==> src/rtl/sram_pingpong_pkg.sv <==
// Shared constants and types for the ping-pong staging SRAM.
package sram_pingpong_pkg;
    localparam int NUM_BANKS = 2;
    localparam int BANK_BITS = 1;

    typedef logic [BANK_BITS-1:0] bank_idx_t;

    function automatic bank_idx_t other_bank(input bank_idx_t b);
        return ~b;
    endfunction
endpackage

==> src/rtl/sram_pingpong_if.sv <==
// Producer/consumer bus of the ping-pong SRAM; master drives strobes, slave is the SRAM.
interface sram_pingpong_if #(
    parameter int DATA_WIDTH = 16,
    parameter int ADDR_WIDTH = 5
);
    logic                  wr_en_n;
    logic [ADDR_WIDTH-1:0] wr_addr;
    logic [DATA_WIDTH-1:0] wr_data;
    logic                  wr_done;
    logic                  wr_ready;
    logic                  rd_en_n;
    logic [ADDR_WIDTH-1:0] rd_addr;
    logic                  rd_done;
    logic                  rd_ready;
    logic [DATA_WIDTH-1:0] rd_data;
    logic                  rd_valid;
    logic [1:0]            bank_full;
    logic                  wr_err;
    logic                  rd_err;

    modport master (
        output wr_en_n, wr_addr, wr_data, wr_done, rd_en_n, rd_addr, rd_done,
        input  wr_ready, rd_ready, rd_data, rd_valid, bank_full, wr_err, rd_err
    );

    modport slave (
        input  wr_en_n, wr_addr, wr_data, wr_done, rd_en_n, rd_addr, rd_done,
        output wr_ready, rd_ready, rd_data, rd_valid, bank_full, wr_err, rd_err
    );
endinterface

==> src/rtl/sram_bank.sv <==
// Single-port SRAM bank: active-low chip select / write enable, registered read port.
module sram_bank #(
    parameter int DATA_WIDTH = 16,
    parameter int ADDR_WIDTH = 5
) (
    input  logic                  clk,
    input  logic                  rst_n,
    input  logic                  i_cs_n,
    input  logic                  i_we_n,
    input  logic [ADDR_WIDTH-1:0] i_addr,
    input  logic [DATA_WIDTH-1:0] i_wdata,
    output logic [DATA_WIDTH-1:0] o_rdata
);
    logic [DATA_WIDTH-1:0] r_mem [2**ADDR_WIDTH];
    logic [DATA_WIDTH-1:0] r_rdata;

    always_ff @(posedge clk) begin
        if (!i_cs_n && !i_we_n)
            r_mem[i_addr] <= i_wdata;
    end

    // Only the output register is reset; it holds between reads.
    always_ff @(posedge clk or negedge rst_n) begin
        if (!rst_n)
            r_rdata <= '0;
        else if (!i_cs_n && i_we_n)
            r_rdata <= r_mem[i_addr];
    end

    assign o_rdata = r_rdata;
endmodule

==> src/rtl/sram_pingpong.sv <==
// Two-bank ping-pong SRAM: producer fills one bank while the consumer drains the other.
module sram_pingpong
    import sram_pingpong_pkg::*;
#(
    parameter int DATA_WIDTH = 16,
    parameter int ADDR_WIDTH = 5
) (
    input  logic            clk,
    input  logic            rst_n,
    sram_pingpong_if.slave  bus
);
    bank_idx_t                             r_wsel;
    bank_idx_t                             r_rsel;
    bank_idx_t                             r_rd_bank;
    logic [NUM_BANKS-1:0]                  r_full;
    logic                                  r_rd_valid;
    logic                                  r_wr_err;
    logic                                  r_rd_err;

    logic                                  w_wr_ok;
    logic                                  w_rd_ok;
    logic                                  w_wr_go;
    logic                                  w_rd_go;
    logic [NUM_BANKS-1:0][DATA_WIDTH-1:0]  w_rdata;

    assign w_wr_ok = !r_full[r_wsel];
    assign w_rd_ok = r_full[r_rsel];
    assign w_wr_go = !bus.wr_en_n && w_wr_ok;
    assign w_rd_go = !bus.rd_en_n && w_rd_ok;

    // A FREE bank only takes writes and a FULL bank only serves reads,
    // so each single-port bank sees at most one access per cycle.
    for (genvar b = 0; b < NUM_BANKS; b++) begin : g_bank
        logic w_wr_hit;
        logic w_rd_hit;

        assign w_wr_hit = w_wr_go && (r_wsel == bank_idx_t'(b));
        assign w_rd_hit = w_rd_go && (r_rsel == bank_idx_t'(b));

        sram_bank #(
            .DATA_WIDTH (DATA_WIDTH),
            .ADDR_WIDTH (ADDR_WIDTH)
        ) u_bank (
            .clk     (clk),
            .rst_n   (rst_n),
            .i_cs_n  (!(w_wr_hit || w_rd_hit)),
            .i_we_n  (!w_wr_hit),
            .i_addr  (w_wr_hit ? bus.wr_addr : bus.rd_addr),
            .i_wdata (bus.wr_data),
            .o_rdata (w_rdata[b])
        );
    end

    always_ff @(posedge clk or negedge rst_n) begin
        if (!rst_n) begin
            r_wsel     <= '0;
            r_rsel     <= '0;
            r_rd_bank  <= '0;
            r_full     <= '0;
            r_rd_valid <= 1'b0;
            r_wr_err   <= 1'b0;
            r_rd_err   <= 1'b0;
        end else begin
            r_rd_valid <= w_rd_go;
            if (w_rd_go)
                r_rd_bank <= r_rsel;
            if (bus.wr_done && w_wr_ok) begin
                r_full[r_wsel] <= 1'b1;
                r_wsel         <= other_bank(r_wsel);
            end
            if (bus.rd_done && w_rd_ok) begin
                r_full[r_rsel] <= 1'b0;
                r_rsel         <= other_bank(r_rsel);
            end
            if ((!bus.wr_en_n || bus.wr_done) && !w_wr_ok)
                r_wr_err <= 1'b1;
            if ((!bus.rd_en_n || bus.rd_done) && !w_rd_ok)
                r_rd_err <= 1'b1;
        end
    end

    // Bank output registers hold between reads, so the mux keeps rd_data stable.
    assign bus.rd_data   = w_rdata[r_rd_bank];
    assign bus.rd_valid  = r_rd_valid;
    assign bus.wr_ready  = w_wr_ok;
    assign bus.rd_ready  = w_rd_ok;
    assign bus.bank_full = r_full;
    assign bus.wr_err    = r_wr_err;
    assign bus.rd_err    = r_rd_err;
endmodule

==> src/flat_wrapper.sv <==
// flat-port wrapper written by rule: the top's interface ports become plain ports
module sram_pingpong_flat import sram_pingpong_pkg::*;
#(
    parameter int DATA_WIDTH = 16,
    parameter int ADDR_WIDTH = 5
)
  (clk, rst_n, bus_wr_en_n, bus_wr_addr, bus_wr_data, bus_wr_done, bus_rd_en_n, bus_rd_addr, bus_rd_done, bus_wr_ready, bus_rd_ready, bus_rd_data, bus_rd_valid, bus_bank_full, bus_wr_err, bus_rd_err);
  sram_pingpong_if #(.DATA_WIDTH(DATA_WIDTH), .ADDR_WIDTH(ADDR_WIDTH)) bus_i ();
  input  logic clk;
  input  logic rst_n;
  input wire logic [$bits(bus_i.wr_en_n)-1:0] bus_wr_en_n;
  input wire logic [$bits(bus_i.wr_addr)-1:0] bus_wr_addr;
  input wire logic [$bits(bus_i.wr_data)-1:0] bus_wr_data;
  input wire logic [$bits(bus_i.wr_done)-1:0] bus_wr_done;
  input wire logic [$bits(bus_i.rd_en_n)-1:0] bus_rd_en_n;
  input wire logic [$bits(bus_i.rd_addr)-1:0] bus_rd_addr;
  input wire logic [$bits(bus_i.rd_done)-1:0] bus_rd_done;
  output wire logic [$bits(bus_i.wr_ready)-1:0] bus_wr_ready;
  output wire logic [$bits(bus_i.rd_ready)-1:0] bus_rd_ready;
  output wire logic [$bits(bus_i.rd_data)-1:0] bus_rd_data;
  output wire logic [$bits(bus_i.rd_valid)-1:0] bus_rd_valid;
  output wire logic [$bits(bus_i.bank_full)-1:0] bus_bank_full;
  output wire logic [$bits(bus_i.wr_err)-1:0] bus_wr_err;
  output wire logic [$bits(bus_i.rd_err)-1:0] bus_rd_err;
  assign bus_i.wr_en_n = bus_wr_en_n;
  assign bus_i.wr_addr = bus_wr_addr;
  assign bus_i.wr_data = bus_wr_data;
  assign bus_i.wr_done = bus_wr_done;
  assign bus_i.rd_en_n = bus_rd_en_n;
  assign bus_i.rd_addr = bus_rd_addr;
  assign bus_i.rd_done = bus_rd_done;
  assign bus_wr_ready = bus_i.wr_ready;
  assign bus_rd_ready = bus_i.rd_ready;
  assign bus_rd_data = bus_i.rd_data;
  assign bus_rd_valid = bus_i.rd_valid;
  assign bus_bank_full = bus_i.bank_full;
  assign bus_wr_err = bus_i.wr_err;
  assign bus_rd_err = bus_i.rd_err;
  sram_pingpong #(.DATA_WIDTH(DATA_WIDTH), .ADDR_WIDTH(ADDR_WIDTH)) u_core (.clk(clk), .rst_n(rst_n), .bus(bus_i));
endmodule
==> config.mk <==
export PLATFORM = ihp-sg13g2
export DESIGN_NAME = sram_pingpong_flat
export DESIGN_NICKNAME = d
export VERILOG_FILES = /design/src/rtl/sram_pingpong_pkg.sv /design/src/rtl/sram_pingpong_if.sv /design/src/rtl/sram_bank.sv /design/src/rtl/sram_pingpong.sv /design/src/flat_wrapper.sv
export SDC_FILE = /design/constraint.sdc
export NUM_CORES = 1
export LEC_CHECK = 0
export ABC_AREA = 1
export BUFFER_PORTS_ARGS = -buffer_cell sg13g2_buf_4
export CAP_MARGIN = 40
export CORE_AREA = 17 17 436 439
export DETAILED_ROUTE_END_ITERATION = 10
export DIE_AREA = 0 0 453 456
export PLACE_DENSITY = 0.75
export SLEW_MARGIN = 20
export SYNTH_ARGS = -nofsm -noshare
export SYNTH_HDL_FRONTEND = slang
export SYNTH_SLANG_ARGS = --single-unit
==> constraint.sdc <==
create_clock -name clk -period 1.4 [get_ports clk]
set_input_delay 0.07 -clock clk [delete_from_list [all_inputs] [get_ports clk]]
set_output_delay 0.07 -clock clk [all_outputs]
set_load 0.02 [all_outputs]
Word level (Yosys, flattened, before mapping)
Memories as Yosys holds them, arrays and structs flattened. A register that Yosys moved wholly into a read port is not among the register bits.
Index checks and enable logic that the tools add are counted.
{"block": "op_classes", "eq_ne": 0, "shift": 0, "n_lt_le_gt_ge": 5, "muxes": 18, "reduce_logical": 28, "n_mul": 0, "n_div": 0, "add_sub_neg": 0, "bitwise_logic": 5}
{"op": "2-to-1 mux 16 bit", "n": 2}
{"op": "logical AND 1 bit", "n": 16}
{"op": "2-to-1 mux 1 bit", "n": 10}
{"op": "2-to-1 mux 5 bit", "n": 2}
{"op": "zero test 1 bit", "n": 8}
{"op": "less-than comparator 1 x 2 -> 1 bit, second input constant", "n": 3}
{"op": "logical OR 1 bit", "n": 4}
{"op": "2-to-1 mux 2 bit", "n": 2}
{"op": "bitwise AND 2 bit", "n": 1}
{"op": "demux 1 bit (select 1 bit)", "n": 2}
{"op": ">= comparator 1 bit, second input constant", "n": 2}
{"op": "NOT 1 bit", "n": 2}
{"op": "NOT 2 bit", "n": 1}
{"op": "bitwise OR 2 bit", "n": 1}
{"block": "word_totals", "elab_cells": 65, "input_bits": 32, "rom_bits": 0, "out_inout_bits": 23, "n_memories": 2, "latchBits": 0, "ramBits": 1024, "ff_bits": 8}
{"memory": "u_core.g_bank[0].u_bank.r_mem", "words": 32, "width": 16, "read_ports": 1, "rd_clocked_by_memory_dff": 1, "write_ports": 1, "line": "sram_bank.sv:14", "source": "logic [DATA_WIDTH-1:0] r_mem [2**ADDR_WIDTH];"}
{"memory": "u_core.g_bank[1].u_bank.r_mem", "words": 32, "width": 16, "read_ports": 1, "rd_clocked_by_memory_dff": 1, "write_ports": 1, "line": "sram_bank.sv:14"}

Logic depth before layout (Yosys ltp)
Gate-level depths: netlist of the first run.
{"block": "logic_depth", "word_depth": 9, "depth_mapped": 19, "mapped_depth_nobuf": 14}

Hierarchy
A second synthesis of the first run with hierarchy kept.
{"block": "hier_totals", "cells_unflattened": 6129, "area_unflattened_um2": 99773.2}
{"mod": "sram_bank", "n_inst": 2, "seq_area_each_um2": 25866.1, "area_per_inst_um2": 49230.7, "cells_each": 3014}
{"mod": "sram_pingpong", "n_inst": 1, "seq_area_each_um2": 391.9, "area_per_inst_um2": 1311.8, "cells_each": 101}

Worst setup path after synthesis of the first run
No wires, ideal clock.
{"block": "synth_timing", "path_kind": "register -> register", "startpoint": "register u_core.r_full[1] (netlist: u_core.bus.bank_full[1])", "endpoint": "register u_core.g_bank[1].u_bank.r_rdata[12] (read register of u_core.g_bank[1].u_bank.r_mem)", "n_path_buf": 7, "setup_ns": 0.118, "stages_incl_launch_ff": 18, "period_less_slack_ns": 1.472, "required_time_ns": 1.282, "path_slack_ns": -0.072, "arrival_time_ns": 1.354, "path_cell_list": "dfrbpq_1 -> buf_8 -> inv_2 -> nand3_1 -> buf_4 -> nand2_1 -> nand2_2 -> buf_8 -> nor2_2 -> buf_8 -> buf_16 -> buf_8 -> buf_8 -> a22oi_1 -> a21oi_1 -> nor2_1 -> nor2b_1 -> nor2b_1"}
{"block": "synth_between", "elab_chain_cells": 7, "elab_cells_between_ends": 13, "classes_between": "5 x mux; 8 x reduce/logical"}
{"item": "start: declaration", "line": "sram_pingpong.sv:15", "source": "logic [NUM_BANKS-1:0] r_full;"}
{"item": "start signal: assignment", "line": "sram_pingpong.sv:59", "source": "r_full <= '0;"}
{"item": "start signal: indexed assignment", "line": "sram_pingpong.sv:68", "source": "r_full[r_wsel] <= 1'b1;"}
{"item": "start signal: indexed assignment", "line": "sram_pingpong.sv:72", "source": "r_full[r_rsel] <= 1'b0;"}
{"item": "2-to-1 mux 1 bit (implied by the code) (2 in series)", "line": "sram_pingpong.sv:26", "source": "assign w_wr_ok = !r_full[r_wsel];"}
{"item": "zero test 1 bit", "line": "sram_pingpong.sv:26"}
{"item": "logical AND 1 bit", "line": "sram_pingpong.sv:28", "source": "assign w_wr_go = !bus.wr_en_n && w_wr_ok;"}
{"item": "logical AND 1 bit", "line": "sram_pingpong.sv:37", "source": "assign w_wr_hit = w_wr_go && (r_wsel == bank_idx_t'(b));"}
{"item": "logical OR 1 bit or zero test 1 bit (tied branches)", "line": "sram_pingpong.sv:46, sram_pingpong.sv:47"}
{"item": "logical AND 1 bit", "line": "sram_bank.sv:26", "source": "else if (!i_cs_n && i_we_n)"}
{"item": "end: declaration", "line": "sram_bank.sv:15", "source": "logic [DATA_WIDTH-1:0] r_rdata;"}
Several ways; a longest one is shown, not always the timed one. The select of a mux whose other input is x is not followed.
A chain may end at the register's enable or synchronous reset.

Worst setup path after layout of the first run
{"block": "layout_timing", "startpoint": "register u_core.r_wsel", "endpoint": "register u_core.g_bank[1].u_bank.r_rdata[13] (read register of u_core.g_bank[1].u_bank.r_mem)"}
{"block": "layout_between", "elab_chain_cells": 7, "elab_cells_between_ends": 9, "classes_between": "3 x mux; 6 x reduce/logical"}
{"item": "start: declaration", "line": "sram_pingpong.sv:12", "source": "bank_idx_t r_wsel;"}
{"item": "start signal: assignment", "line": "sram_pingpong.sv:69", "source": "r_wsel <= other_bank(r_wsel);"}
{"item": "2-to-1 mux 1 bit (implied by the code) (2 in series)", "line": "sram_pingpong.sv:26"}
{"item": "zero test 1 bit", "line": "sram_pingpong.sv:26"}
{"item": "logical AND 1 bit", "line": "sram_pingpong.sv:28"}
{"item": "logical AND 1 bit *", "line": "sram_pingpong.sv:37"}
{"item": "logical OR 1 bit or zero test 1 bit (tied branches)", "line": "sram_pingpong.sv:46, sram_pingpong.sv:47"}
{"item": "logical AND 1 bit", "line": "sram_bank.sv:26"}
Every way passes the cells marked *; elsewhere a longest branch is shown, timed or not. The select of a mux whose other input is x is not followed.

==> results.ini, run 1 <==
[run_status]
status=finished, violations left
violations=max-fanout violations, negative setup slack

[power]
p_per_area_nw_per_um2=848
p_total_uw=104000
p_leak_uw=4.29
ir_worst_vdd_uv=23700

[clock_network]
clk_pin_slew_worst_paths_ns=0.03
cts_sinks=1064
clock_path_buffers=4
insertion_delay_ns=0.43
clock-root-buffer=buf_16
cts_buffers=182
cts_tree=built
htree_num_levels=5

[setup_path]
worstPathArrival_ns=2.27
critPathRequiredTime_ns=1.71
r2r_cells=17
cp-end-kind=flip-flop
r2r-start=u_core.r_wsel$_DFFE_PN0P_
r2r_slack_ns=-0.56
worstSetupPathType=reg2reg
startpoint_type=flip-flop
r2r-end=u_core.g_bank[1].u_bank.o_rdata[13]$_DFFE_PN0P_
critPathMaxFanout=6

[synthesis]
yosys_warnings=1
syn_inst=6029
ys_types=26
synth_area_leaders=dfrbpq_1 53%, nand2_1 15%, o21ai_1 9.7%
synth-seq-cells=1064
syn_avg_cell_area_sq_um=16.2
ys_seq_area_share_pct=53.3
yosysTopAreaCell=dfrbpq_1
synth_top_area_share_pct=53.3
synth_area_sq_um=97700

[drt]
totalWireLength_um=238000
ant_nets=0
drtIter0Drc=3718
vias_per_cell=5.90
wl_per_cell_um=29.8
num_vias=47100
dr.pass1.iters=6
route.detailed.drc=0

[global_routing]
track_usage_pct=14.3
grt_pass1_wl_um=345000
use_metal3_pct=24.1
grt.overflow.total=0
use_metal4_pct=0.701
grt_max_degree=17
grt_antenna_before_repair=0
metal2_usage_pct=33.3
grt.busiest_layer=Metal2
first_global_vias=45300

[finish]
multi_input_area_sq_um=36800
fill_cells=7626
fin_util_pct=70.1
seqCellArea_sq_um=52100
drive_gt1_share_pct=20.1
nets=8013
antenna_cells=0
area_growth_pct=26.1

[floorplan]
dieArea_sq_um=207000
io_pins=55
core-area_sq_um=176000
die_h_um=456
dieWidth_um=453
initial_core_util_pct=55.6
tap_cells=0
rows=111

[timing]
timing_max_transition_violations_final=0
post-route-period-util_pct=140
finalSetupViolCount=1064
hold_violations=0
relSlewSlack_pct=82.8
fmax_mhz=511
setup_ws_ns=-0.558
skew_ns=0.0370
period_minus_slack_ns=1.96
grt_setup_unrepaired=true
drv_fanout=1
worst_pin_slew_ns=0.432

[min_path]
hp-start=bus_wr_data[9]
whs_path_depth=3
hp-class=in2reg
worst_hold_path.endpoint=u_core.g_bank[1].u_bank.r_mem[27][9]$_DFFE_PP_

[placement]
gp_congestion=0.505
io_buffers=54
hpwl_um=175000
pre_cts_ws_ns=-0.852

[run]
drv_cap=0

layer usage:
layer	routed length, um	up-vias
Metal5	449	-
Metal4	16000	52
Metal3	107000	2042
Metal2	114000	21900
Metal1	-	23100
registers in the layout, indices dropped and copies added, names as in the netlist:
register,cells
u_core.r_rd_bank,1
u_core.bus.rd_err,1
u_core.g_bank.u_bank.o_rdata,32
u_core.bus.wr_err,1
u_core.bus.rd_valid,1
u_core.g_bank.u_bank.r_mem,1024
u_core.bus.bank_full,2
u_core.r_wsel,1
u_core.r_rsel,1
worst max-delay path by stage:
stage	startpoint	to	slack [ns]
after floorplan	u_core.r_wsel$_DFFE_PN0P_	u_core.g_bank[0].u_bank.r_mem[8][0]$_DFFE_PP_	-0.04
after global placement	u_core.r_wsel$_DFFE_PN0P_	u_core.g_bank[0].u_bank.o_rdata[11]$_DFFE_PN0P_	-0.68
after detailed placement	u_core.r_wsel$_DFFE_PN0P_	u_core.g_bank[0].u_bank.o_rdata[0]$_DFFE_PN0P_	-0.85
after CTS	u_core.r_wsel$_DFFE_PN0P_	u_core.g_bank[0].u_bank.r_mem[11][10]$_DFFE_PP_	-0.40
after global routing	u_core.r_wsel$_DFFE_PN0P_	u_core.g_bank[0].u_bank.o_rdata[1]$_DFFE_PN0P_	-0.62
final	u_core.r_wsel$_DFFE_PN0P_	u_core.g_bank[1].u_bank.o_rdata[13]$_DFFE_PN0P_	-0.56
cell usage after synthesis (all sizes together):
cell	count
a21oi	97
a22oi	65
buf	558
dfrbpq	1064
inv	74
mux2	16
nand2	2089
nand2b	18
nand3	173
nor2	564
nor2b	257
nor3	2
o21ai	1050
tiehi	1
xnor2	1
power by group:
group	internal [uW]	switching, uW
Clock	19400	9700
Combinational	8700	10400
Sequential	53000	3310
stage by stage:
step / setup TNS [ns] / area, sq um / std cells / hold WS [ns]
3_3_place_gp: -316.25 / 110000 / 7652 / 0.255
6_report: -383.50 / 123000 / 7984 / 0.133
3_5_place_dp: -361.20 / 110000 / 7653 / 0.255
2_1_floorplan: -4.29 / 106000 / 7052 / 0.144
5_1_grt: -493.82 / 123000 / 7984 / 0.00442
4_1_cts: -325.28 / 122000 / 7929 / 0.00137
cell families (layout without fill, tap and decap cells):
family                 count (synthesis)  count (layout)  share of synthesized area, %
other                                  1            1024                       0.00743
flip-flops                          1064            1064                          53.3
AND/OR/NAND/NOR                     3103            3103                          24.4
AO/OA/AOI/OAI                       1212            1212                          11.4
XOR/XNOR                               1               1                        0.0149
multiplexers                          16              16                         0.297
buffers and inverters                632            1564                          10.5
layout make-up:
type / count / area share, %
inverter: 74 / 0.501
clock buffer: 187 / 6.89
tie: 1024 / 6.03
sequential: 1064 / 42.3
multi-input combinational: 4332 / 29.9
timing repair buffer: 1303 / 14.4
critical path, stage by stage, from the launching register on:
cell and delay, ns:
dfrbpq_2 0.23, inv_4 0.05, nor3_2 0.19, nor2_2 0.09, nor2_2 0.17, buf_2 0.14
nor2_2 0.06, buf_8 0.10, buf_8 0.08, nand2_1 0.04, nand2_1 0.06, nor2_2 0.07
nor2_1 0.05, buf_2 0.09, nor2_2 0.11, nand3_1 0.14, nor2b_2 0.10, nor2b_1 0.05
placed cells by master, fill, tap and decap left out, types with 68 or more instances in the layout:
master	netlist	layout
nor2_2	28	224
buf_16	28	219
nand3_1	173	173
o21ai_1	1050	1050
buf_4	171	308
tiehi	1	1024
nand2_1	1984	1815
nor2_1	536	340
nor2b_1	244	227
buf_2	34	233
buf_1	125	456
buf_8	200	258
nand2_2	105	274
dfrbpq_1	1064	1061
a21oi_1	97	68
timing repair:
item,in CTS,in global routing
setup buffers,104,53
endpoints found under the hold margin,25,11
hold buffers,13,3
pin swaps,167,50
gates resized for setup,510,129
endpoints found under the setup margin,1069,1074
(Power assumes the default switching activity.)
==> inputs of run 2 (changes only) <==
--- a/config.mk
+++ b/config.mk
@@ -8,9 +8,11 @@
 export ABC_AREA = 1
 export BUFFER_PORTS_ARGS = -buffer_cell sg13g2_buf_4
 export CAP_MARGIN = 40
-export CORE_AREA = 17 17 436 439
+export CELL_PAD_IN_SITES_DETAIL_PLACEMENT = 1
+export CELL_PAD_IN_SITES_GLOBAL_PLACEMENT = 2
+export CORE_AREA = 17 17 519 522
 export DETAILED_ROUTE_END_ITERATION = 10
-export DIE_AREA = 0 0 453 456
+export DIE_AREA = 0 0 536 539
 export PLACE_DENSITY = 0.75
 export SLEW_MARGIN = 20
 export SYNTH_ARGS = -nofsm -noshare
==> run 2 against run 1 <==
The run still ends with max-fanout violations, negative setup slack unresolved; hold slack got worse by 0.028 ns; flip-flop and latch count did not move; maximum frequency rose by 1.5%; core utilization fell by 20 points; design area rose by 3.6%; combinational power rose by 8%; clock power rose by 2%; first-iteration DRC count fell by 41%; count of clock-buffer cells in the layout did not move; total power rose by 1.8%; non-clock buffer count rose by 71; cell count rose by 0.90%; critical endpoint is now u_core.g_bank[0].u_bank.r_mem[13][15]$_DFFE_PP_; highest routed layer unchanged.
==> results.ini, run 2 (synthesis results as in run 1) <==
[drt]
wl_per_cell_um=33.4  ; +12%
num_vias=44800  ; -4.9%
route.detailed.drc=0  ; unchanged
totalWireLength_um=269000  ; +13%
dr.pass1.iters=5  ; -1
routed-wl-metal4_um=4870  ; -70%
drtIter0Drc=2210  ; -41%
highest_layer=Metal5
dr_wl_metal3_um=129000  ; +20%
wl_metal2_um=135000  ; +19%
vias_per_cell=5.56  ; -5.8%
ant_nets=0  ; unchanged

[finish]
final_common_cell=nand2_1
area_growth_pct=30.6
drive_gt1_share_pct=22.5  ; +2.4 points
largest-register=u_core.g_bank.u_bank.r_mem
final_cell_mix=1772 x nand2_1, 1061 x dfrbpq_1, 1050 x o21ai_1
fill_cells=16700  ; +120%
largest_register_ffs=1024  ; unchanged
instances_no_fill=8056  ; +0.90%
multi_input_area_sq_um=37200  ; +0.86%
postLayoutCellArea_sq_um=128000  ; +3.6%
seqCellArea_sq_um=52100  ; unchanged
nets=8084  ; +0.89%

[power]
p_sw_uw=24300  ; +4.1%
p_sw_share_pct=22.9  ; +0.49 points
ir_worst_vdd_uv=55400  ; +130%
clkPwrFrac_pct=27.8  ; about the same
p_per_area_nw_per_um2=833  ; -1.7%
p_int_uw=82100  ; +1.2%
p_leak_uw=8.00  ; +86%
comb_power_share_pct=19.3  ; +1.0 points
p_seq_share_pct=52.9  ; -1.0 points

[global_routing]
grt_antenna_before_repair=3  ; +3
grt_pass1_wl_um=383000  ; +11%
grt_max_degree=17  ; unchanged
grt.overflow.total=0  ; unchanged
first_global_vias=47600  ; +5.0%
track_usage_pct=11.8  ; -2.6 points

[clock_network]
htree_num_levels=5  ; unchanged
cts_buffers=182  ; unchanged
clock-root-buffer=buf_16
clock_path_buffers=4  ; unchanged
cts_sinks=1064  ; unchanged
insertion_delay_ns=0.44  ; about the same
clk_pin_slew_worst_paths_ns=0.03  ; about the same
cts_tree=built

[timing]
setup_ws_ns=-0.529  ; +0.0290 ns
fin_worst_hold_slack_ns=0.105  ; -0.0283 ns
fmax_mhz=518  ; +1.5%
grt_setup_unrepaired=true
period_minus_slack_ns=1.93  ; -0.0290 ns
timing_max_transition_violations_final=0  ; unchanged
post-route-period-util_pct=138  ; -2.1 points
worst_pin_slew_ns=0.458  ; +0.0259 ns
skew_ns=0.0170  ; -0.0199 ns
drv_fanout=2  ; +1
hold_violations=0  ; unchanged
relSlewSlack_pct=81.7  ; -1.0 points
finalSetupViolCount=1058  ; -0.56%

[setup_path]
critPathMaxFanout=8  ; +2
cp-end-kind=flip-flop
worstPathArrival_ns=2.22  ; -0.05 ns
worstSetupPathType=reg2reg
r2r_cells=17  ; unchanged
critPathRequiredTime_ns=1.69  ; -0.02 ns
startpoint_type=flip-flop

[floorplan]
initial_core_util_pct=38.7  ; -17 points
io_pins=55  ; unchanged
core-area_sq_um=252000  ; +44%
rows=133  ; +20%
dieArea_sq_um=289000  ; +40%
die_h_um=539  ; +18%
dieWidth_um=536  ; +18%
tap_cells=0  ; unchanged

[run_status]
status=finished, violations left
violations=max-fanout violations, negative setup slack

[placement]
io_buffers=54  ; unchanged
hpwl_um=208000  ; +19%
placed_area_sq_um=111000  ; +1.2%
gp_congestion=0.463  ; -8.2%
dp_cells=7717  ; +0.84%

[run]
drv_cap=0  ; unchanged

[min_path]
hp-class=in2reg
whs_path_depth=3  ; unchanged

## run 2: cell types whose count changed in the layout (fill, tap and decap cells not counted), moves of 21 or more
cell / previous run / this run
buf_16: 219 / 275
buf_8: 258 / 358
nand2_1: 1815 / 1772
nor2_2: 224 / 262
buf_4: 308 / 287
nand2_2: 274 / 317
buf_1: 456 / 405
nor2_1: 340 / 302
## run 2: metrics by stage
stage,setup WS (ns),setup TNS (ns),util [%],power [uW]
detailed placement,-0.738,-431.84,44.1,73900
global route,-0.645,-517.64,50.6,110000
finish,-0.529,-403.65,50.6,106000
floorplan,-0.0393,-4.29,-,66100
global placement,-0.775,-416.83,44.1,73300
CTS,-0.504,-364.27,49.0,105000
## run 2: metal layers
metal | vias to the layer above | track usage, %
Metal5 | - | 0
Metal4 | 7 | 0.0729
Metal3 | 536 | 20.8
Metal2 | 21000 | 26.6
Metal1 | 23300 | -
## run 2: critical path: stages, from the launching register on
cell and delay (ns):
dfrbpq_2 0.22, nor2_2 0.09, nand2_2 0.11, buf_2 0.11, buf_8 0.08, nand2_2 0.03, o21ai_1 0.07, buf_2 0.12
buf_8 0.09, nor2_2 0.08, buf_2 0.10, nand2_2 0.11, inv_4 0.09, buf_2 0.09, nand2_2 0.08, buf_1 0.10
buf_4 0.11, o21ai_1 0.11
## run 2: worst paths after layout
| path | from | end | slack (ns) |
|---|---|---|---|
| max in group asynchronous | rst_n | u_core.r_rd_bank$_DFFE_PN0P_ | 0.51 |
| min in group asynchronous | rst_n | u_core.bus.rd_valid$_DFF_PN0_ | 0.27 |
| worst max register to register | u_core.r_wsel$_DFFE_PN0P_ | u_core.g_bank[0].u_bank.r_mem[13][15]$_DFFE_PP_ | -0.53 |
| worst max-delay path | u_core.r_wsel$_DFFE_PN0P_ | u_core.g_bank[0].u_bank.r_mem[13][15]$_DFFE_PP_ | -0.53 |
| worst min register to register | u_core.g_bank[0].u_bank.r_mem[31][8]$_DFFE_PP_ | u_core.g_bank[0].u_bank.r_mem[31][8]$_DFFE_PP_ | 0.28 |
| worst min-delay path | bus_wr_data[10] | u_core.g_bank[0].u_bank.r_mem[12][10]$_DFFE_PP_ | 0.10 |
## run 2: power groups by stage
stage / Clock, uW / Sequential (uW) / Combinational [uW]
2_1_floorplan: 0 / 55100 / 11000
3_3_place_gp: 0 / 56400 / 16900
3_5_place_dp: 0 / 56500 / 17400
4_1_cts: 29700 / 56200 / 19000
5_1_grt: 30900 / 56800 / 22500
6_report: 29600 / 56200 / 20600
## run 2: cell type report
type | count | area share (%)
diodes | 1 | 0.00426
clock buffers | 187 | 6.64
inverters | 74 | 0.509
multi-input cells | 4332 | 29.1
flip-flops and latches | 1064 | 40.8
tie cells | 1024 | 5.82
repair buffers | 1374 | 17.1
## run 2: what timing repair did
action / in CTS / in global routing
hold endpoints to repair: 55 / 0
setup buffers: 96 / 104
resized for setup: 411 / 539
hold buffers: 16 / 0
pin swaps: 117 / 186
endpoints found under the setup margin: 1069 / 1070
==> inputs of run 3 (changes only) <==
--- a/config.mk
+++ b/config.mk
@@ -10,10 +10,11 @@
 export CAP_MARGIN = 40
 export CELL_PAD_IN_SITES_DETAIL_PLACEMENT = 1
 export CELL_PAD_IN_SITES_GLOBAL_PLACEMENT = 2
-export CORE_AREA = 17 17 519 522
+export CORE_AREA = 17 17 495 498
 export DETAILED_ROUTE_END_ITERATION = 10
-export DIE_AREA = 0 0 536 539
-export PLACE_DENSITY = 0.75
+export DIE_AREA = 0 0 512 515
+export HOLD_SLACK_MARGIN = 0.12
+export PLACE_DENSITY = 0.79
 export SLEW_MARGIN = 20
 export SYNTH_ARGS = -nofsm -noshare
 export SYNTH_HDL_FRONTEND = slang
==> constraint.sdc (replaced) <==
create_clock -name clk -period 1.9 [get_ports clk]
set_input_delay 0.095 -clock clk [delete_from_list [all_inputs] [get_ports clk]]
set_output_delay 0.095 -clock clk [all_outputs]
set_load 0.02 [all_outputs]
==> run 3 against run 2 <==
The run still ends with max-fanout violations, negative setup slack unresolved; register-to-register slack better by 0.36 ns; total power is 26% lower; setup slack better by 0.36 ns; cell count is 0.29% lower; die area is 8.7% lower; sequential share of layout area hardly changed; flip-flop and latch count stayed put; first-iteration DRC count is 0.54% higher; routed wire length is 1.2% higher; global-route usage is 1.1 points higher; core utilization is 5.4 points higher; critical endpoint is now u_core.g_bank[0].u_bank.o_rdata[12]$_DFFE_PN0P_; non-clock buffer count is 27 lower.
==> results.ini, run 3 (synthesis results as in run 1) <==
[setup_path]
worstSetupPathType=reg2reg
crit_top_cell=nor2_2
worstPathArrival_ns=2.36  ; +0.14 ns
cp_num_buf_inv=8  ; -1
cp_cell_sequence=buf_8 > nor2_2 > nand2_2 > buf_2 > nand2_2 > nand2_2 > buf_8 > buf_8 > nor2_2 > buf_8 > buf_16 > buf_16 > buf_16 > nand2_2 > nand2_2 > nor2_2 > nor2_2 > nor2_2 > nand3_1 > nor2b_2 > nor2_2
cpLargestDelayFamily=simple AND/OR/NAND/NOR gates
cp-end-kind=flip-flop
critPathRequiredTime_ns=2.19  ; +0.50 ns
r2r-start=u_core.r_wsel$_DFFE_PN0P_
startpoint_type=flip-flop
critPathMaxFanout=6  ; -2
crit_path_top_delay_cell=dfrbpq_2
critPathLaunch=u_core.r_wsel$_DFFE_PN0P_
crit_path_max_incr_delay_ns=0.21  ; about the same

[global_routing]
track_usage_pct=12.9  ; +1.1 points
grt_antenna_before_repair=5  ; +2
grt_max_degree=17  ; unchanged
first_global_vias=47400  ; -0.28%
grt_pass1_wl_um=384000  ; +0.40%
grt.overflow.total=0  ; unchanged

[placement]
hpwl_um=205000  ; -1.6%
gp_congestion=0.469  ; +1.3%
dp_cells=7645  ; -0.93%
io_buffers=54  ; unchanged
pre_cts_ws_ns=-0.792  ; -0.0545 ns

[timing]
timing_max_transition_violations_final=0  ; unchanged
drv_fanout=2  ; unchanged
worst_pin_slew_ns=0.674  ; +0.216 ns
setup_ws_ns=-0.168  ; +0.361 ns
hold_violations=0  ; unchanged
grt_setup_unrepaired=true
period_minus_slack_ns=2.07  ; +0.139 ns
relSlewSlack_pct=73.1  ; -8.6 points
fin_worst_hold_slack_ns=0.214  ; +0.109 ns
skew_ns=0.0151  ; -0.00195 ns
finalSetupViolCount=327  ; -69%
post-route-period-util_pct=109  ; -29 points
totalNegativeSetupSlack_ns=-14.96  ; +388.69 ns
fmax_mhz=484  ; -6.7%

[clock_network]
cts_sinks=1064  ; unchanged
cts_tree=built
insertion_delay_ns=0.42  ; -0.02 ns
htree_num_levels=5  ; unchanged
clock_path_buffers=4  ; unchanged
cts_buffers=182  ; unchanged
clk_pin_slew_worst_paths_ns=0.03  ; about the same
clock-root-buffer=buf_16

[drt]
routed-wl-metal4_um=6300  ; +29%
wl_metal2_um=137000  ; +1.8%
ant_nets=0  ; unchanged
dr.pass1.iters=5  ; unchanged
route.detailed.drc=0  ; unchanged
num_vias=45200  ; +0.82%
vias_per_cell=5.62  ; +1.1%
totalWireLength_um=272000  ; +1.2%
wl_per_cell_um=33.9  ; +1.5%
dr_wl_metal3_um=129000  ; -0.46%
drtIter0Drc=2222  ; +0.54%

[run_status]
status=finished, violations left
violations=max-fanout violations, negative setup slack

[finish]
final_common_cell=nand2_1
instances_no_fill=8033  ; -0.29%
largest-register=u_core.g_bank.u_bank.r_mem
final_cell_mix=1702 x nand2_1, 1062 x dfrbpq_1, 1050 x o21ai_1
largest_register_ffs=1024  ; unchanged
drive_gt1_share_pct=22.8  ; +0.26 points
area_growth_pct=30.5
nets=8057  ; -0.33%
fill_cells=14800  ; -12%

[power]
ir_worst_vdd_uv=20000  ; -64%
p_per_area_nw_per_um2=617  ; -26%
p_leak_uw=6.46  ; -19%
p_total_uw=78600  ; -26%

[floorplan]
initial_core_util_pct=43.0  ; +4.2 points
rows=126  ; -5.3%
tap_cells=0  ; unchanged
core-area_sq_um=227000  ; -9.8%
dieWidth_um=512  ; -4.5%
io_pins=55  ; unchanged
dieArea_sq_um=264000  ; -8.7%
die_h_um=515  ; -4.5%

[min_path]
hp-start=bus_wr_data[13]
hp-class=in2reg

[run]
drv_cap=0  ; unchanged

==> run 3: metal layers <==
metal   up-vias  part of all wire [%]  GRT usage (%)
Metal1    23200                     -              -
Metal2    21300                    50           29.5
Metal3      685                    47           22.6
Metal4       10                   2.3         0.0771
Metal5        -                 0.023              0
==> run 3: where the power goes <==
group | switching [uW] | internal (uW)
clock network | 7400 | 14300
logic | 8220 | 7190
registers | 2480 | 39000
total | 18100 | 60500
==> run 3: cell type report <==
type	instances	area [sq um]	share of cell area, %
flip-flops and latches	1064	52100	40.9
multi-input cells	4332	37600	29.5
repair buffers	1347	21200	16.7
clock buffers	187	8480	6.65
tie cells	1024	7430	5.83
inverters	74	646	0.507
diodes	5	27.2	0.0213
==> run 3: tightest hold or removal path: stages <==
cell and delay [ns]:
buf_4 0.06, inv_1 0.25, o21ai_1 0.16
==> run 3: what timing repair did <==
item,in CTS,in global routing
setup endpoints to repair,559,967
hold buffers,16,0
setup buffers,113,100
gates resized for setup,778,500
hold endpoints to repair,49,0
pin swaps,135,239
==> run 3: path summary, 6_finish.rpt <==
kind | to | slack, ns | depth (start not counted)
worst max-delay path | u_core.g_bank[0].u_bank.o_rdata[12]$_DFFE_PN0P_ | -0.17 | 21
worst min-delay path | u_core.g_bank[0].u_bank.r_mem[16][13]$_DFFE_PP_ | 0.21 | 3
worst max register to register | u_core.g_bank[0].u_bank.o_rdata[12]$_DFFE_PN0P_ | -0.17 | 21
worst min register to register | u_core.g_bank[1].u_bank.r_mem[15][5]$_DFFE_PP_ | 0.28 | 2
max in group asynchronous | u_core.r_rsel$_DFFE_PN0P_ | 0.98 | 4
min in group asynchronous | u_core.g_bank[0].u_bank.o_rdata[14]$_DFFE_PN0P_ | 0.30 | 2
==> run 3: metrics by stage <==
| step | util, % | instance area (sq um) |
|---|---|---|
| 2_1_floorplan | - | 105000 |
| 3_3_place_gp | 47.8 | 109000 |
| 3_5_place_dp | 47.8 | 109000 |
| 4_1_cts | 54.3 | 123000 |
| 5_1_grt | 56.1 | 128000 |
| 6_report | 56.1 | 128000 |
